$ cat src/rtl/alu_sched_if.sv
// Bundle of requester, shared-ALU and response signals around alu_sched.
// slave is the scheduler's view; master is the surrounding system's view.
interface alu_sched_if;
  logic        req0_valid;
  logic        req0_ready;
  logic [4:0]  req0_op;
  logic [63:0] req0_a;
  logic [63:0] req0_b;
  logic        req1_valid;
  logic        req1_ready;
  logic [4:0]  req1_op;
  logic [63:0] req1_a;
  logic [63:0] req1_b;
  logic [4:0]  alu_op;
  logic [63:0] alu_a;
  logic [63:0] alu_b;
  logic        alu_pass;
  logic [3:0]  alu_state;
  logic [63:0] alu_res;
  logic        alu_error;
  logic        rsp_valid;
  logic        rsp_id;
  logic [63:0] rsp_data;
  logic        rsp_error;
  logic        rsp_ready;
  logic        busy;

  modport slave (
    input  req0_valid, req0_op, req0_a, req0_b,
    input  req1_valid, req1_op, req1_a, req1_b,
    input  alu_res, alu_error, rsp_ready,
    output req0_ready, req1_ready,
    output alu_op, alu_a, alu_b, alu_pass, alu_state,
    output rsp_valid, rsp_id, rsp_data, rsp_error, busy
  );

  modport master (
    output req0_valid, req0_op, req0_a, req0_b,
    output req1_valid, req1_op, req1_a, req1_b,
    output alu_res, alu_error, rsp_ready,
    input  req0_ready, req1_ready,
    input  alu_op, alu_a, alu_b, alu_pass, alu_state,
    input  rsp_valid, rsp_id, rsp_data, rsp_error, busy
  );
endinterface

$ cat src/rtl/alu_sched.sv
// Two-requester round-robin scheduler in front of a shared multi-cycle ALU.
// state | meaning
// IDLE  | waiting for a request; ready is offered to the granted requester
// EXEC  | ALU running the latched op; counter counts down to capture
// RESP  | response held on rsp_* until the consumer takes it
module alu_sched #(
  parameter int unsigned MUL_LAT = 2,
  parameter int unsigned DIV_LAT = 4
) (
  input logic       clk,
  input logic       rst_n,
  alu_sched_if.slave bus
);
  typedef enum logic [1:0] {S_IDLE, S_EXEC, S_RESP} state_t;

  localparam logic [3:0] MUL_LD = 4'(MUL_LAT - 1);
  localparam logic [3:0] DIV_LD = 4'(DIV_LAT - 1);

  state_t      state;
  logic        last_grant;
  logic [3:0]  cnt;
  logic [4:0]  op_q;
  logic [63:0] a_q;
  logic [63:0] b_q;
  logic        id_q;
  logic        rsp_valid_q;
  logic [63:0] data_q;
  logic        err_q;
  logic        busy_q;
  logic [3:0]  alu_state_q;

  logic        grant1;
  logic        ready0;
  logic        ready1;
  logic        accept;
  logic [4:0]  acc_op;
  logic [63:0] acc_a;
  logic [63:0] acc_b;

  function automatic logic is_legal(input logic [4:0] op);
    return (op <= 5'h0D) || (op == 5'h17) || (op >= 5'h19 && op <= 5'h1C);
  endfunction

  function automatic logic [3:0] load_of(input logic [4:0] op);
    case (op)
      5'h04, 5'h1B: return MUL_LD;
      5'h05, 5'h1C: return DIV_LD;
      default:      return 4'd0;
    endcase
  endfunction

  // req1 wins only when alone or when req0 took the previous grant
  assign grant1 = bus.req1_valid && (!bus.req0_valid || !last_grant);
  assign ready0 = (state == S_IDLE) && bus.req0_valid && !grant1;
  assign ready1 = (state == S_IDLE) && grant1;
  assign accept = ready0 || ready1;
  assign acc_op = grant1 ? bus.req1_op : bus.req0_op;
  assign acc_a  = grant1 ? bus.req1_a  : bus.req0_a;
  assign acc_b  = grant1 ? bus.req1_b  : bus.req0_b;

  always_ff @(posedge clk or negedge rst_n) begin
    if (!rst_n) begin
      state       <= S_IDLE;
      last_grant  <= 1'b1;
      cnt         <= 4'd0;
      op_q        <= 5'd0;
      a_q         <= 64'd0;
      b_q         <= 64'd0;
      id_q        <= 1'b0;
      rsp_valid_q <= 1'b0;
      data_q      <= 64'd0;
      err_q       <= 1'b0;
      busy_q      <= 1'b0;
      alu_state_q <= 4'd0;
    end else begin
      case (state)
        S_IDLE: begin
          if (accept) begin
            last_grant <= grant1;
            id_q       <= grant1;
            op_q       <= acc_op;
            a_q        <= acc_a;
            b_q        <= acc_b;
            busy_q     <= 1'b1;
            if (is_legal(acc_op)) begin
              state       <= S_EXEC;
              cnt         <= load_of(acc_op);
              alu_state_q <= 4'b0010;
            end else begin
              state       <= S_RESP;
              rsp_valid_q <= 1'b1;
              data_q      <= 64'd0;
              err_q       <= 1'b1;
            end
          end
        end
        S_EXEC: begin
          if (cnt == 4'd0) begin
            state       <= S_RESP;
            rsp_valid_q <= 1'b1;
            data_q      <= bus.alu_res;
            err_q       <= bus.alu_error;
            alu_state_q <= 4'd0;
          end else begin
            cnt <= cnt - 4'd1;
          end
        end
        S_RESP: begin
          if (bus.rsp_ready) begin
            state       <= S_IDLE;
            rsp_valid_q <= 1'b0;
            busy_q      <= 1'b0;
          end
        end
        default: state <= S_IDLE;
      endcase
    end
  end

  assign bus.req0_ready = ready0;
  assign bus.req1_ready = ready1;
  assign bus.alu_op     = op_q;
  assign bus.alu_a      = a_q;
  assign bus.alu_b      = b_q;
  assign bus.alu_pass   = 1'b0;
  assign bus.alu_state  = alu_state_q;
  assign bus.rsp_valid  = rsp_valid_q;
  assign bus.rsp_id     = id_q;
  assign bus.rsp_data   = data_q;
  assign bus.rsp_error  = err_q;
  assign bus.busy       = busy_q;
endmodule

$ cat src/flat_wrapper.sv
// flat-port wrapper written by rule: the top's interface ports become plain ports
module alu_sched_flat 
#(
  parameter int unsigned MUL_LAT = 2,
  parameter int unsigned DIV_LAT = 4
)
  (clk, rst_n, bus_req0_valid, bus_req0_op, bus_req0_a, bus_req0_b, bus_req1_valid, bus_req1_op, bus_req1_a, bus_req1_b, bus_alu_res, bus_alu_error, bus_rsp_ready, bus_req0_ready, bus_req1_ready, bus_alu_op, bus_alu_a, bus_alu_b, bus_alu_pass, bus_alu_state, bus_rsp_valid, bus_rsp_id, bus_rsp_data, bus_rsp_error, bus_busy);
  alu_sched_if bus_i ();
  input logic clk;
  input logic rst_n;
  input wire logic [$bits(bus_i.req0_valid)-1:0] bus_req0_valid;
  input wire logic [$bits(bus_i.req0_op)-1:0] bus_req0_op;
  input wire logic [$bits(bus_i.req0_a)-1:0] bus_req0_a;
  input wire logic [$bits(bus_i.req0_b)-1:0] bus_req0_b;
  input wire logic [$bits(bus_i.req1_valid)-1:0] bus_req1_valid;
  input wire logic [$bits(bus_i.req1_op)-1:0] bus_req1_op;
  input wire logic [$bits(bus_i.req1_a)-1:0] bus_req1_a;
  input wire logic [$bits(bus_i.req1_b)-1:0] bus_req1_b;
  input wire logic [$bits(bus_i.alu_res)-1:0] bus_alu_res;
  input wire logic [$bits(bus_i.alu_error)-1:0] bus_alu_error;
  input wire logic [$bits(bus_i.rsp_ready)-1:0] bus_rsp_ready;
  output wire logic [$bits(bus_i.req0_ready)-1:0] bus_req0_ready;
  output wire logic [$bits(bus_i.req1_ready)-1:0] bus_req1_ready;
  output wire logic [$bits(bus_i.alu_op)-1:0] bus_alu_op;
  output wire logic [$bits(bus_i.alu_a)-1:0] bus_alu_a;
  output wire logic [$bits(bus_i.alu_b)-1:0] bus_alu_b;
  output wire logic [$bits(bus_i.alu_pass)-1:0] bus_alu_pass;
  output wire logic [$bits(bus_i.alu_state)-1:0] bus_alu_state;
  output wire logic [$bits(bus_i.rsp_valid)-1:0] bus_rsp_valid;
  output wire logic [$bits(bus_i.rsp_id)-1:0] bus_rsp_id;
  output wire logic [$bits(bus_i.rsp_data)-1:0] bus_rsp_data;
  output wire logic [$bits(bus_i.rsp_error)-1:0] bus_rsp_error;
  output wire logic [$bits(bus_i.busy)-1:0] bus_busy;
  assign bus_i.req0_valid = bus_req0_valid;
  assign bus_i.req0_op = bus_req0_op;
  assign bus_i.req0_a = bus_req0_a;
  assign bus_i.req0_b = bus_req0_b;
  assign bus_i.req1_valid = bus_req1_valid;
  assign bus_i.req1_op = bus_req1_op;
  assign bus_i.req1_a = bus_req1_a;
  assign bus_i.req1_b = bus_req1_b;
  assign bus_i.alu_res = bus_alu_res;
  assign bus_i.alu_error = bus_alu_error;
  assign bus_i.rsp_ready = bus_rsp_ready;
  assign bus_req0_ready = bus_i.req0_ready;
  assign bus_req1_ready = bus_i.req1_ready;
  assign bus_alu_op = bus_i.alu_op;
  assign bus_alu_a = bus_i.alu_a;
  assign bus_alu_b = bus_i.alu_b;
  assign bus_alu_pass = bus_i.alu_pass;
  assign bus_alu_state = bus_i.alu_state;
  assign bus_rsp_valid = bus_i.rsp_valid;
  assign bus_rsp_id = bus_i.rsp_id;
  assign bus_rsp_data = bus_i.rsp_data;
  assign bus_rsp_error = bus_i.rsp_error;
  assign bus_busy = bus_i.busy;
  alu_sched #(.MUL_LAT(MUL_LAT), .DIV_LAT(DIV_LAT)) u_core (.clk(clk), .rst_n(rst_n), .bus(bus_i));
endmodule
$ cat config.mk
export PLATFORM = ihp-sg13g2
export DESIGN_NAME = alu_sched_flat
export DESIGN_NICKNAME = d
export VERILOG_FILES = /design/src/rtl/alu_sched_if.sv /design/src/rtl/alu_sched.sv /design/src/flat_wrapper.sv
export SDC_FILE = /design/constraint.sdc
export NUM_CORES = 1
export LEC_CHECK = 0
export ABC_AREA = 1
export BUFFER_PORTS_ARGS = -buffer_cell sg13g2_buf_1
export CAP_MARGIN = 30
export CORE_AREA = 22 22 249 252
export CTS_BUF_LIST = sg13g2_buf_4
export DETAILED_ROUTE_END_ITERATION = 10
export DIE_AREA = 0 0 271 274
export SYNTH_ARGS = -nofsm -noshare
export SYNTH_HDL_FRONTEND = slang
export SYNTH_SLANG_ARGS = --single-unit
export TNS_END_PERCENT = 30
$ cat constraint.sdc
create_clock -name clk -period 1.5 [get_ports clk]
set_input_delay 0.075 -clock clk [delete_from_list [all_inputs] [get_ports clk]]
set_output_delay 0.075 -clock clk [all_outputs]
set_load 0.01 [all_outputs]
==> metrics.txt, run 1 <==
Worst EP required=1.75 ns; mean number of vias per cell=5.75; Rel. slew slack=89.5%; top cells by area, synth=dfrbpq_1 58%, o21ai_1 9.0%, nand2_1 8.9%, a22oi_1 5.2%, nand3_1 3.9%; Critical Path AT=1.73 ns; Buf+Inv Stages, Crit Path=6; Leak=~1600 nW; layout cell share with drive strength beyond 1=a little under a tenth; H-tree depth=3; final setup fails=0; die extent in y=274 um; port bufs=about 540; clock sinks=209; CTS tree=done; antenna violations before repair=0; CP top delay family=buffers and inverters; Netlist cell types=21; Max Freq=676 MHz; gr ovfl total=0; starting DRC count in detailed routing=1,003; synthesized cell area=17,800 um2; Starting Density=34.6%; GR Layer Usage Metal3=16.7%; Metal4 wire len=approximately 7.9 mm; setup slack, reg-to-reg=0.02 ns; site row count=60; Skew-Pair Late Insertion Delay=0.37 ns; unrepaired setup endpoints after global routing=yes; total wire length=about 69 mm; cell taking the most area after synthesis=dfrbpq_1; highest-delay cell along the critical path=dfrbpq_2; Layout area overhead=65.9%; core area=approximately 50,000 um2; crit start category=register; io pins=544; Root Driver=buf_4; CP cell instances=inv_4 > nand2_2 > nand2_2 > buf_2 > buf_1 > buf_2 > buf_1 > buf_1 > nand2b_1 > o21ai_1 > o21ai_1; #FFs+latches synth=about 210; DRT Metal2 WL=32.4 mm; crit path from=u_core.last_grant$_DFFE_PN1P_; worst vdd ir=21.5 mV; Remaining DRCs=0; Mapped Cells=between 1,000 and 1,500; Fin. Hold Viols=0; Clock Path Buffers=3; worst reg2reg path endpoint=u_core.bus.alu_b[24]$_DFFE_PN0P_; Yosys top cell area share=57.5%; Critical Path End=u_core.bus.alu_b[24]$_DFFE_PN0P_; pins over their fanout limit=0; Mapped Avg Cell Area=16.1 um2; Multi-input gate area=about 6400 um2; GP Congestion=0.625; pins over their slew limit=0; critical path class=reg2reg; largest net degree at the start of global routing=9; FILL cells=2,615; worst slew pin tran=0.263 ns; fin crit share=98.7%; CP Depth=11; die footprint=between 70,000 and 80,000 um2; average wire per standard cell=approximately 32 um; Metal3 wire length=about 28 mm; first-pass GRT wire length=slightly below 100 mm; power after layout=about 24 mW; Worst Path Max Fanout=8; ant diodes=0; Tap Count=0; max incr delay on CP=0.20 ns; Storage cell area=10,200 um2; GRT Max-Usage Layer=Metal2; DRT antenna net count=0; power per cell area=822 nW/um2; Tightest Hold Check Type=in2reg; DR pass1 iterations=4; number of global-route vias before repair=12,200; Nets=2,481; routing usage on Metal2=28.0%; CP dominant cell by count=buf_1; clk_skew=0.0175 ns; status=finished, final reports clean; reg2reg path depth=11; HPWL after DPL=45.7 mm; min Tclk post-route=1.48 ns; sequential element share of the synthesized area=57.5%; Yosys warning total=1; R2R Path Start=u_core.last_grant$_DFFE_PN1P_; setup_tns=0 ns; Die X=~270 um; Worst-path clk slew=0.05 ns; grt Metal4 use=2.89%; MaxCap Viol Count=0; GRT Total Usage=about 12%; via count=12,400; CTS Buf Count=46; Crit. End Element=register
cell type report:
type	instances	share of cell area (%)
Timing Repair Buffer	1074	39.0
Inverter	102	1.91
Clock inverter	16	0.332
Sequential cell	209	34.7
Multi-Input combinational cell	708	21.6
Clock buffer	49	2.41
Tie cell	4	0.0983
flip-flops by register name, indices dropped and copies added, names as in the netlist:
signal and cells:
u_core.last_grant 1, u_core.bus.rsp_error 1, u_core.bus.alu_state 1, u_core.bus.alu_a 64, u_core.bus.rsp_id 1, u_core.state 2, u_core.bus.busy 1, u_core.bus.alu_op 5
u_core.bus.rsp_valid 1, u_core.bus.alu_b 64, u_core.bus.rsp_data 64, u_core.cnt 4
tightest hold or removal path, delay by kind of cell:
family | cells | cell delay (ns)
buffers and inverters | 1 | 0.06
and+or+nand+nor | 2 | 0.18
AOI/OAI and AO/OA | 1 | 0.07
how the worst min path moves through the flow:
stage               slack (ns)                             endpoint                                 from  cells after the start
global route              0.02     u_core.bus.alu_op[2]$_DFFE_PN0P_                       bus_req1_op[2]                      4
global placement          0.27     u_core.bus.alu_b[17]$_DFFE_PN0P_                       bus_req0_b[17]                      3
CTS                      0.003  u_core.bus.rsp_data[54]$_DFFE_PN0P_                      bus_alu_res[54]                      4
finish                    0.06     u_core.bus.alu_op[2]$_DFFE_PN0P_                       bus_req0_op[2]                      4
detailed placement        0.28  u_core.bus.rsp_data[16]$_DFFE_PN0P_  u_core.bus.rsp_data[16]$_DFFE_PN0P_                      2
floorplan                 0.17      u_core.bus.alu_a[0]$_DFFE_PN0P_                                rst_n                      0
layout by cell type (no fill, tap or decap), drive strengths merged:
master,count
tielo,4
nor2,14
dlygate4sd3,323
nand3,77
dfrbpq,209
nor3,1
nand2,226
nand3b,2
dlygate4sd2,1
o21ai,177
buf,799
a21o,2
nand2b,50
a22oi,85
nor2b,67
inv,118
a21oi,7
cell usage after synthesis:
cell type,count
buf_2,21
nor2_1,12
nand2b_1,50
tielo,1
nand2_1,218
nor3_2,1
a22oi_1,85
nand2_2,8
nor2_2,2
buf_4,1
nand3_1,77
nand3b_1,2
inv_4,1
buf_8,8
dfrbpq_1,209
a21o_1,2
buf_1,55
inv_1,101
nor2b_1,67
o21ai_1,177
a21oi_1,7
cell families after synthesis:
logic type | share of synthesized area (%)
AOI/OAI and AO/OA | 14.7
and+or+nand+nor | 20.1
DFF | 57.5
other | 0.0408
buffers and inverters | 7.61
metal layers:
metal / share of wire [%] / up-vias
Metal5: 0.31 / -
Metal3: 41 / 788
Metal1: - / 5910
Metal4: 11 / 16
Metal2: 47 / 5725
per-stage QoR:
step / hold WS [ns] / util (%) / std cells / worst slack [ns] / instance area (um2)
6_report: 0.0633 / 57.5 / 2162 / 0.0197 / 29500
2_1_floorplan: 0.172 / - / 1108 / 0.209 / 17800
4_1_cts: 0.00277 / 56.3 / 2150 / -0.00179 / 28900
3_3_place_gp: 0.274 / 44.1 / 1752 / 0.0351 / 22700
5_1_grt: 0.0241 / 57.5 / 2162 / -0.102 / 29500
3_5_place_dp: 0.279 / 44.1 / 1753 / -0.00592 / 22700
repair_timing:
action | in CTS | in global routing
setup buffers | 9 | 11
hold buffers | 323 | 1
setup endpoints to repair | 48 | 165
pin swaps | 3 | 7
resized for setup | 29 | 94
hold endpoints to repair | 196 | 1
power by group:
| part | total (mW) | switching, mW | internal [mW] |
|---|---|---|---|
| Combinational | 9.41 | 5.24 | 4.17 |
| Sequential | 12.3 | 0.955 | 11.3 |
| Clock | 2.58 | 1.34 | 1.24 |
No activity file was read; power rests on OpenSTA's default activity.
==> run 2: changes to the inputs <==
--- a/config.mk
+++ b/config.mk
@@ -12,6 +12,7 @@
 export CTS_BUF_LIST = sg13g2_buf_4
 export DETAILED_ROUTE_END_ITERATION = 10
 export DIE_AREA = 0 0 271 274
+export MAX_ROUTING_LAYER = Metal4
 export SYNTH_ARGS = -nofsm -noshare
 export SYNTH_HDL_FRONTEND = slang
 export SYNTH_SLANG_ARGS = --single-unit
==> run 2 against run 1 <==
Effect of this change:
- global-route usage up 4.4 points
- setup slack better by 0.010 ns
- worst hold slack worse by 0.0024 ns
- clock skew down 0.0043 ns
- sequential power hardly changed
- critical path depth grew 4
- clock power about the same
- combinational power shrank 0.7%
- fmax grew 0.71%
- register-to-register slack hardly changed
- routed wire length is essentially flat
- critical endpoint is now u_core.bus.rsp_data[5]$_DFFE_PN0P_
- largest power group unchanged
==> metrics.txt, run 2 (synthesized netlist as in run 1, its figures left out) <==
final instance area=29,500 um2; fin crit share=98.0%; largest net degree at the start of global routing=9; number of global-route vias before repair=roughly 12,000; CTS tree=done; crit path from=u_core.last_grant$_DFFE_PN1P_; site row count=60; core area=51,400 um2; clk_skew=0.0132 ns; final setup fails=0; first-pass GRT wire length=97.5 mm; total wire length=68.8 mm; status=finished, final reports clean; H-tree depth=3; Root Driver=buf_4; Combinational Power Share=38.6%; worst vdd ir=21.3 mV; io pins=around 540; Reg power frac=between 50% and 60%; grt Metal4 use=2.74%; power per cell area=822 nW/um2; GP Congestion=0.787; die extent in y=274 um; average wire per standard cell=approximately 32 um; clock sinks=around 210; port bufs=539; Switching Fraction=31.1%; DR pass1 iterations=5; GRT Total Usage=16.0%; MaxCap Viol Count=0; Nets=2,481; power after layout=around 24 mW; Layout area overhead=65.5%; ant diodes=0; Clk pwr share=10.7%; Starting Density=34.6%; Worst Path Max Fanout=7; commonest cells after routing, fill and taps aside=660 x buf_1, 323 x dlygate4sd3_1, 206 x dfrbpq_1; DRT antenna net count=0; Sw Pwr=between 7 and 8 mW; GR Layer Usage Metal3=16.8%; Skew-Pair Late Insertion Delay=roughly 0.37 ns; layout cell share with drive strength beyond 1=under 10%; via count=approximately 12,000; Worst EP required=1.75 ns; cell internal pwr=between 15 and 20 mW; die footprint=74,300 um2; HPWL after DPL=45.7 mm; Rel. slew slack=89.5%; Critical Path AT=1.72 ns; crit start category=register; Post-DP Area=approximately 23,000 um2; Die X=about 270 um; mean number of vias per cell=between 5 and 6; pins over their fanout limit=0; Fin. Hold Viols=0; CP dominant cell by count=nand2_2; GRT Max-Usage Layer=Metal2; Clock Path Buffers=3; gr ovfl total=0; starting DRC count in detailed routing=934; Crit. End Element=register; max incr delay on CP=0.20 ns; CTS Buf Count=46; Remaining DRCs=0; commonest non-fill, non-tap cell in the layout=buf_1; Worst-path clk slew=about 0.05 ns; R2R Path Start=u_core.last_grant$_DFFE_PN1P_; CP cell instances=inv_4 > nand2_2 > nand2_2 > buf_2 > nand2_2 > nand2_2 > nor3_2 > nand2_2 > nand2_2 > nand2_2 > nand2_2 > buf_8 > buf_8 > nand2_1 > nand2_1; antenna violations before repair=0; Tightest Hold Check Type=in2reg; highest-delay cell along the critical path=dfrbpq_2; Max Freq=680 MHz; critical path class=reg2reg; Hold Crit Start=bus_req1_op[2]; final hold slack=0.0609 ns; Leak=1640 nW; worst slew pin tran=0.264 ns; min Tclk post-route=1.47 ns; unrepaired setup endpoints after global routing=yes; pins over their slew limit=0; Tap Count=0; routing usage on Metal2=28.2%
run 2: cell count changes in the layout (fill, tap and decap cells not counted):
cell,before,now
buf_4,56,58
buf_8,30,28
buf_1,661,660
buf_16,4,3
nand2_2,49,45
nand2_1,177,181
buf_2,48,50
run 2: worst max-delay path: cells and delay by family, from the launching register on:
kind	cells	cell delay [ns]
AND/OR/NAND/NOR	11	0.81
buffers and inverters	4	0.34
flip-flops	1	0.20
run 2: area by class of cell:
cell class | instances | area [um2]
repair buffers | 1074 | 11500
clock buffers | 49 | 711
tie cells | 4 | 29.0
flip-flops and latches | 209 | 10200
multi-input cells | 708 | 6350
fillers | 2619 | 21900
clock inverters | 16 | 98.0
inverters | 102 | 562
run 2: what timing repair did:
action | CTS | global route
setup buffers | 9 | 11
pin swaps | 3 | 7
hold buffers | 323 | 1
resized for setup | 29 | 87
hold endpoints to repair | 196 | 1
setup endpoints to repair | 48 | 165
run 2: path summary, 6_finish.rpt:
check	to	slack, ns	cells past startpoint
max in group asynchronous	u_core.bus.alu_a[26]$_DFFE_PN0P_	0.75	6
hold reg to reg	u_core.bus.rsp_data[60]$_DFFE_PN0P_	0.29	2
hold / removal	u_core.bus.alu_op[2]$_DFFE_PN0P_	0.06	4
setup reg to reg	u_core.bus.rsp_data[5]$_DFFE_PN0P_	0.03	15
min in group asynchronous	u_core.bus.alu_state[1]$_DFFE_PN0P_	0.24	2
setup / recovery	u_core.bus.rsp_data[5]$_DFFE_PN0P_	0.03	15
run 2: layer usage:
layer / routed length [um] / vias up
Metal2: 32800 / 5776
Metal4: 7400 / 0
Metal3: 28600 / 805
Metal1: - / 5911
Metal5: 0 / -
run 2: power groups by stage:
stage | clock network, mW | logic (mW) | registers, mW
2_1_floorplan | 0 | 3.48 | 12.7
3_3_place_gp | 0 | 7.59 | 12.2
3_5_place_dp | 0 | 7.68 | 12.3
4_1_cts | 2.61 | 8.51 | 12.2
5_1_grt | 2.85 | 10.2 | 12.4
6_report | 2.60 | 9.34 | 12.3
run 2: per-stage QoR:
| stage | setup slack, ns | utilization, % | instances | TNS, ns |
|---|---|---|---|---|
| floorplan | 0.209 | - | 1108 | 0 |
| global placement | 0.0351 | 44.1 | 1752 | 0 |
| detailed placement | -0.00592 | 44.1 | 1753 | -0.0108 |
| CTS | -0.00179 | 56.3 | 2150 | -0.00179 |
| global route | -0.0989 | 57.3 | 2162 | -5.31 |
| finish | 0.0302 | 57.3 | 2162 | 0 |
